[src/rtl/tx_ack_scheduler.sv]
// tx_ack_scheduler
//   Round-robin arbiter that shares one transmitter between NUM_REQ requesters.
//   Each granted transfer emits a single tx_pulse, then counts ACK_COUNT beats on
//   rx_ack (gaps allowed). The transfer ends in a one-cycle done, flagged by
//   err_timeout if TIMEOUT WAIT cycles pass first.
//
// Ports
//   clk, rst_n      : clock (rising edge); asynchronous active-low reset
//   req[NUM_REQ]    : level requests, sampled only while idle
//   grant[NUM_REQ]  : one-hot owner, held from TX through DONE
//   tx_pulse        : one-cycle transmit strobe
//   rx_ack          : acknowledge beat, one per high cycle
//   busy            : high whenever not idle
//   done, done_id   : one-cycle completion pulse and the owner's index
//   err_timeout     : qualifies done; the transfer timed out
//   err_extra       : pulse one cycle after an ack arrives in the DONE cycle
module tx_ack_scheduler #(
    parameter int NUM_REQ   = 4,
    parameter int ACK_COUNT = 2,
    parameter int TIMEOUT   = 16
) (
    input  logic                       clk,
    input  logic                       rst_n,
    input  logic [NUM_REQ-1:0]         req,
    output logic [NUM_REQ-1:0]         grant,
    output logic                       tx_pulse,
    input  logic                       rx_ack,
    output logic                       busy,
    output logic                       done,
    output logic [$clog2(NUM_REQ)-1:0] done_id,
    output logic                       err_timeout,
    output logic                       err_extra
);
    localparam int IW = $clog2(NUM_REQ);
    localparam int AW = $clog2(ACK_COUNT + 1);
    localparam int TW = $clog2(TIMEOUT + 1);

    typedef enum logic [1:0] {IDLE, TX, WAIT, DONE} state_t;

    state_t             state_q, state_d;
    logic [NUM_REQ-1:0] grant_q, grant_d;
    logic [IW-1:0]      owner_q, owner_d;
    logic [IW-1:0]      ptr_q, ptr_d;
    logic [AW-1:0]      ack_q, ack_d;
    logic [TW-1:0]      to_q, to_d;
    logic               tx_q, tx_d;
    logic               busy_q, busy_d;
    logic               done_q, done_d;
    logic [IW-1:0]      done_id_q, done_id_d;
    logic               err_to_q, err_to_d;
    logic               err_ex_q, err_ex_d;

    // Round-robin search: first set request at or above ptr_q, wrapping.
    // cand is one bit wider so ptr+i can exceed NUM_REQ before the wrap.
    logic [IW:0]   cand;
    logic          found;
    logic [IW-1:0] pick;

    always_comb begin
        found = 1'b0;
        pick  = '0;
        cand  = '0;
        for (int i = 0; i < NUM_REQ; i++) begin
            cand = {1'b0, ptr_q} + (IW+1)'(i);
            if (cand >= (IW+1)'(NUM_REQ)) cand = cand - (IW+1)'(NUM_REQ);
            if (!found && req[cand[IW-1:0]]) begin
                found = 1'b1;
                pick  = cand[IW-1:0];
            end
        end
    end

    logic ack_hit, to_hit;
    assign ack_hit = rx_ack && (ack_q == AW'(ACK_COUNT - 1));
    assign to_hit  = (to_q == TW'(TIMEOUT - 1));

    always_comb begin
        state_d   = state_q;
        grant_d   = grant_q;
        owner_d   = owner_q;
        ptr_d     = ptr_q;
        ack_d     = ack_q;
        to_d      = to_q;
        tx_d      = 1'b0;
        done_d    = 1'b0;
        done_id_d = '0;
        err_to_d  = 1'b0;
        err_ex_d  = 1'b0;
        case (state_q)
            IDLE: begin
                if (found) begin
                    state_d        = TX;
                    grant_d        = '0;
                    grant_d[pick]  = 1'b1;
                    owner_d        = pick;
                    tx_d           = 1'b1;
                end
            end
            TX: state_d = WAIT;
            WAIT: begin
                ack_d = ack_q + AW'(rx_ack);
                to_d  = to_q + TW'(1);
                // Final ack is tested first so it wins a tie with the timeout.
                if (ack_hit || to_hit) begin
                    state_d   = DONE;
                    done_d    = 1'b1;
                    done_id_d = owner_q;
                    err_to_d  = !ack_hit;
                end
            end
            DONE: begin
                state_d  = IDLE;
                grant_d  = '0;
                ptr_d    = (owner_q == IW'(NUM_REQ - 1)) ? '0 : owner_q + IW'(1);
                ack_d    = '0;
                to_d     = '0;
                err_ex_d = rx_ack;
            end
            default: state_d = IDLE;
        endcase
        busy_d = (state_d != IDLE);
    end

    always_ff @(posedge clk or negedge rst_n) begin
        if (!rst_n) begin
            state_q   <= IDLE;
            grant_q   <= '0;
            owner_q   <= '0;
            ptr_q     <= '0;
            ack_q     <= '0;
            to_q      <= '0;
            tx_q      <= 1'b0;
            busy_q    <= 1'b0;
            done_q    <= 1'b0;
            done_id_q <= '0;
            err_to_q  <= 1'b0;
            err_ex_q  <= 1'b0;
        end else begin
            state_q   <= state_d;
            grant_q   <= grant_d;
            owner_q   <= owner_d;
            ptr_q     <= ptr_d;
            ack_q     <= ack_d;
            to_q      <= to_d;
            tx_q      <= tx_d;
            busy_q    <= busy_d;
            done_q    <= done_d;
            done_id_q <= done_id_d;
            err_to_q  <= err_to_d;
            err_ex_q  <= err_ex_d;
        end
    end

    assign grant       = grant_q;
    assign tx_pulse    = tx_q;
    assign busy        = busy_q;
    assign done        = done_q;
    assign done_id     = done_id_q;
    assign err_timeout = err_to_q;
    assign err_extra   = err_ex_q;

endmodule

[config.mk]
export PLATFORM = ihp-sg13g2
export DESIGN_NAME = tx_ack_scheduler
export DESIGN_NICKNAME = d
export VERILOG_FILES = /design/src/rtl/tx_ack_scheduler.sv
export SDC_FILE = /design/constraint.sdc
export NUM_CORES = 1
export LEC_CHECK = 0
export ABC_AREA = 1
export ABC_CLOCK_PERIOD_IN_PS = 1150
export BUFFER_PORTS_ARGS = -buffer_cell sg13g2_buf_2
export CAP_MARGIN = 5
export CELL_PAD_IN_SITES_DETAIL_PLACEMENT = 1
export CELL_PAD_IN_SITES_GLOBAL_PLACEMENT = 1
export CORE_MARGIN = 30
export CORE_UTILIZATION = 44
export CTS_CLUSTER_SIZE = 7
export DETAILED_ROUTE_END_ITERATION = 10
export GPL_ROUTABILITY_DRIVEN = 0
export PLACE_DENSITY = 0.86
export SETUP_SLACK_MARGIN = 0.1
export SLEW_MARGIN = 25
export SYNTH_ARGS = -nofsm -noshare
export SYNTH_HDL_FRONTEND = slang
export SYNTH_SLANG_ARGS = --single-unit
[constraint.sdc]
create_clock -name clk -period 1.15 [get_ports clk]
set_input_delay 0.0575 -clock clk [delete_from_list [all_inputs] [get_ports clk]]
set_output_delay 0.0575 -clock clk [all_outputs]
set_load 0.005 [all_outputs]
== Word-level counts from Yosys, hierarchy flattened ==
Index checks and enable logic that the tools add are counted.

* Input bits: 7
* Register bits after elaboration: 24

* Equal/unequal tests: 7
* $lt $le $gt $ge: 10
* Reductions and logical operators: 16
* $add $sub $neg: 10
* Mux-type cells: 39

{| class="wikitable"
|+ Operators by type and width
! operator !! number
|-
| 2-to-1 mux 2 bit || 13
|-
| 2-to-1 mux 1 bit || 16
|-
| less-than comparator 2 x 3 -> 1 bit (second input constant) || 5
|-
| case mux 5 bit (2 select lines) || 1
|-
| >= comparator 3 bit (second input constant) || 3
|-
| binary-select mux 1 bit (select 2 bit) || 4
|-
| case mux 2 bit (4 select lines) || 1
|-
| case mux 4 bit (2 select lines) || 1
|-
| subtractor 2 x 1 -> 2 bit (second input constant) || 4
|-
| adder 2 x 2 -> 3 bit (second input constant) || 2
|-
| == test 2 bit (second input constant) || 3
|-
| nonzero test 2 bit || 3
|-
| adder 5 x 1 -> 5 bit (second input constant) || 1
|-
| == test 5 x 4 -> 1 bit (second input constant) || 1
|-
| logical AND 1 bit || 5
|-
| == test 2 x 1 -> 1 bit (second input constant) || 2
|-
| zero test 1 bit || 4
|-
| 2-to-1 mux 4 bit || 1
|-
| case mux 2 bit (2 select lines) || 1
|-
| AND reduction 2 bit || 2
|-
| adder 2 x 1 -> 3 bit (second input constant) || 1
|-
| >= comparator 2 x 3 -> 1 bit (second input constant) || 1
|-
| adder 2 x 1 -> 2 bit || 1
|-
| adder 2 x 1 -> 2 bit (second input constant) || 1
|-
| other kinds (5) || 5
|}

== Logic depth before layout (Yosys ltp) ==
* Word-level depth: 20
* Depth in mapped cells: 13
* Gate-level depth less buffers: 12

== Least setup slack after synthesis ==
OpenSTA, ideal clock, no wires.

* Path kind: register -> register
* From: reg ptr_q[0]
* To: reg grant_q[1] (netlist: grant[1])
* Arrival time: 0.902 ns
* Setup time: 0.117 ns
* Setup slack: 0.130 ns
* Cell stages (with the launch flop): 10
* Cells stage by stage: dfrbpq_1 buf_16 nand2_1 nand2_2 nor2_2 a21o_1 nor2_2 nor2b_2 nand2_1 nand2_1

* Word-level cells in the longest chain between the ends: 20

{| class="wikitable"
|+ Ends and longest elaborated chain
! element !! line !! RTL
|-
| start: declaration || 43 || <nowiki>logic [IW-1:0] ptr_q, ptr_d;</nowiki>
|-
| start signal: assignment || 142 || <nowiki>ptr_q <= ptr_d;</nowiki>
|-
| branches (longest 20 deep; another with adder 2 x 1 -> 3 bit) || - ||
|-
| end signal: assignment || 140 || <nowiki>grant_q <= grant_d;</nowiki>
|-
| end: declaration || 41 || <nowiki>logic [NUM_REQ-1:0] grant_q, grant_d;</nowiki>
|}

Several ways; the timed one is not identified. The select of a mux whose other input is x is not followed.
A chain may end at the register's enable or synchronous reset.

== Worst setup path after layout ==
* From: reg ptr_q[0]
* To: reg grant_q[0] (netlist: grant[0])

The elaborated chain is that of the path after synthesis.

==> results by group <==
STA
  – Final Skew: 0.00474 ns
  – Period utilization: 1.02
  – FMAX: roughly 850 MHz
  – Final min period: between 1 and 1.5 ns
  – Pins over their fanout limit: 0
  – Worst-Margin Slew: ~0.22 ns
  – Setup WS post-layout: -0.0252 ns
  – Max-slew headroom: 0.912
  – Final setup violation count: 1
  – Slew Viols, Final: 0
  – Final hold vios: 0
  – RSZ-0062 raised after global routing: true
  – Setup tns final: -0.0252 ns

Synth
  – Cells after Synth: 156
  – Sequential fraction of the synthesis area: 0.518
  – Area share of xor/xnor cells in the synthesized design: 0.0256
  – Largest family of logic cells by synthesized area: simple AND/OR/NAND/NOR gates
  – Library cells used by synthesis: 19
  – Post-synthesis simple-gate area fraction: 0.321
  – Synth Area per Inst: around 15 um^2
  – Compound-Gate Fraction of Synth Area: 0.0576
  – Yosys warns: 1
  – Post-Syn Area: approximately 0.0023 mm^2
  – Mapped Nets: between 150 and 200
  – #FFs+latches synth: 24
  – Mux contribution to synthesized area: 0

Clock network
  – Num CTS Buffers: 5
  – CTS Hold Bufs: 0
  – Worst skew pair latency: roughly 0.19 ns
  – Clk root buf: buf_4
  – # H-tree levels: 2
  – Clock Sinks: 24
  – Clock buffer depth: 2
  – Clock Pin Slew Worst Setup and Hold Paths: roughly 0.05 ns
  – TritonCTS clock tree: done

Layout
  – Fillers: roughly 350
  – Nets: between 200 and 250
  – Antenna diode count: 0
  – Area grow syn2layout: 20.4%
  – Share of cells above drive strength 1: 0.310

Route
  – Drt pass-1 iters: 4
  – WL/cell: between 20 and 25 um
  – Detail Route Antenna Nets: 0
  – WL final: between 4000 and 5000 um
  – Vias: 1120
  – Initial drt markers: between 50 and 60
  – Residual DRC: 0
  – DR vias/cell: 5.60

Placed design
  – Port Buffer Count: 17
  – Post-DP HPWL: ~3500 um
  – DP Worst Slack: -0.0720 ns

Critical path
  – CP Max Fanout: 7
  – WP data required: 1.22 ns
  – Worst Path Arrival: between 1 and 1.5 ns
  – CP endpoint kind: register
  – Critical path launch point type: register
  – CP Class: reg2reg

Floorplan
  – Die width: approximately 130 um
  – IO Count: 18
  – Die area: about 0.017 mm^2
  – Initial Utilization: 0.466
  – DIE HEIGHT: 132 um
  – Placement Rows: 18
  – # Taps: 0
  – Core area: between 0.004 and 0.005 mm^2

Run status
  – Failing checks: setup timing
  – Status: finished with violations

Global routing
  – GRT Total Usage: 0.0366
  – Antenna violations before repair: 0
  – Pin count of the biggest net entering global routing: 9
  – Global-route wire length before repair: between 7000 and 8000 um
  – GR Overflow Total: 0
  – Number of global-route vias before repair: around 1200

Job
  – Max-Cap Viols: 0

Pwr
  – Leak Pwr: about 130 nW
  – VDD IR max: around 11 mV
  – PwrDens: 1270 mW/mm^2

Hold path
  – Hold Path Class: in2reg
[area by class of cell]
class | count | area (um^2) | area share
timing repair buffer | 40 | 343 | 0.125
multi-input combinational | 109 | 1000 | 0.367
sequential | 24 | 1180 | 0.431
inverter | 22 | 136 | 0.0498
clock buffer | 5 | 72.6 | 0.0266
[metal layers]
metal	track usage	vias up	routed length [um]
Metal4	0	3	59
Metal2	0.0902	512	2510
Metal3	0.0597	16	1980
Metal1	-	589	-
Metal5	0	-	27
[state kept, by name (all words and copies together), names as in the netlist]
register and flops:
to_q 5, grant 4, ack_q 2, done_id 2, owner_q 2, ptr_q 2, state_q 2, busy 1
done 1, err_extra 1, err_timeout 1, tx_pulse 1
[synth_stat cells (all sizes together)]
library cell,number,area share
buf,1,0.020
nand4,1,0.0048
nand2b,1,0.0040
nor2b,4,0.018
nor3,6,0.024
a21oi,9,0.036
nand2,46,0.16
xor2,2,0.013
xnor2,2,0.013
nand3,4,0.016
o21ai,4,0.016
nor2,29,0.098
dfrbpq,24,0.52
inv,22,0.058
a21o,1,0.0056
[critical path: stages, from the launching register on]
cell and delay, ns:
dfrbpq_2 0.20, buf_8 0.09, inv_8 0.03, nand2_2 0.06, nand2_2 0.05, nor2_2 0.05, a21o_1 0.14, nor2_2 0.14
buf_2 0.12, nand3_1 0.10, nand2_1 0.06
[metrics by stage]
| step | power [mW] | hold slack (ns) | instance area, um^2 | utilization | std cells |
|---|---|---|---|---|---|
| final | 3.47 | 0.0268 | 2730 | 0.562 | 200 |
| after global routing | 3.72 | 0.00636 | 2730 | 0.562 | 200 |
| after floorplan | 2.52 | 0.148 | 2270 | - | 156 |
| after global placement | 2.80 | 0.226 | 2460 | 0.506 | 181 |
| after CTS | 3.39 | 0.0230 | 2650 | 0.545 | 193 |
| after detailed placement | 2.88 | 0.230 | 2460 | 0.506 | 181 |
[what timing repair did]
| item | 4_1_cts | 5_1_grt |
|---|---|---|
| resized for setup | 19 | 8 |
| setup buffers | 7 | 7 |
| endpoints found under the setup margin | 6 | 10 |
| pin swaps | 8 | 13 |
[path summary, 6_finish.rpt]
kind                                     to     start  cells after the start  slack [ns]
worst max-delay path               grant[0]  ptr_q[0]                     10       -0.03
worst min-delay path              err_extra    rx_ack                      2        0.03
worst max register to register     grant[0]  ptr_q[0]                     10       -0.03
worst min register to register     ack_q[0]  ack_q[0]                      2        0.29
max in group asynchronous       err_timeout     rst_n                      2        0.75
min in group asynchronous          tx_pulse     rst_n                      1        0.10
[power by group]
part / switching (mW) / internal, mW / total (mW)
registers: 0.115 / 1.55 / 1.67
clock network: 0.176 / 0.160 / 0.337
logic: 0.872 / 0.599 / 1.47
[logic make-up after synthesis]
kind of cell,after synthesis
AOI/OAI and AO/OA,14
and+or+nand+nor,91
buffers and inverters,23
DFF,24
xor gates and xnor gates,4
[cell usage in the layout (no fill, tap or decap)]
cell,instances
buf_2,20
nand2b_1,1
nor2_1,18
nand2_1,28
nand4_1,1
nand2_2,18
nor2b_1,3
o21ai_1,4
dfrbpq_2,1
xor2_1,2
nor2_2,11
xnor2_1,2
inv_1,19
nor2b_2,1
buf_1,19
a21oi_1,9
inv_8,1
buf_8,1
nor3_2,2
nand3_1,4
dfrbpq_1,23
inv_2,2
buf_4,5
a21o_1,1
nor3_1,4
No activity file was read; power rests on OpenSTA's default activity.
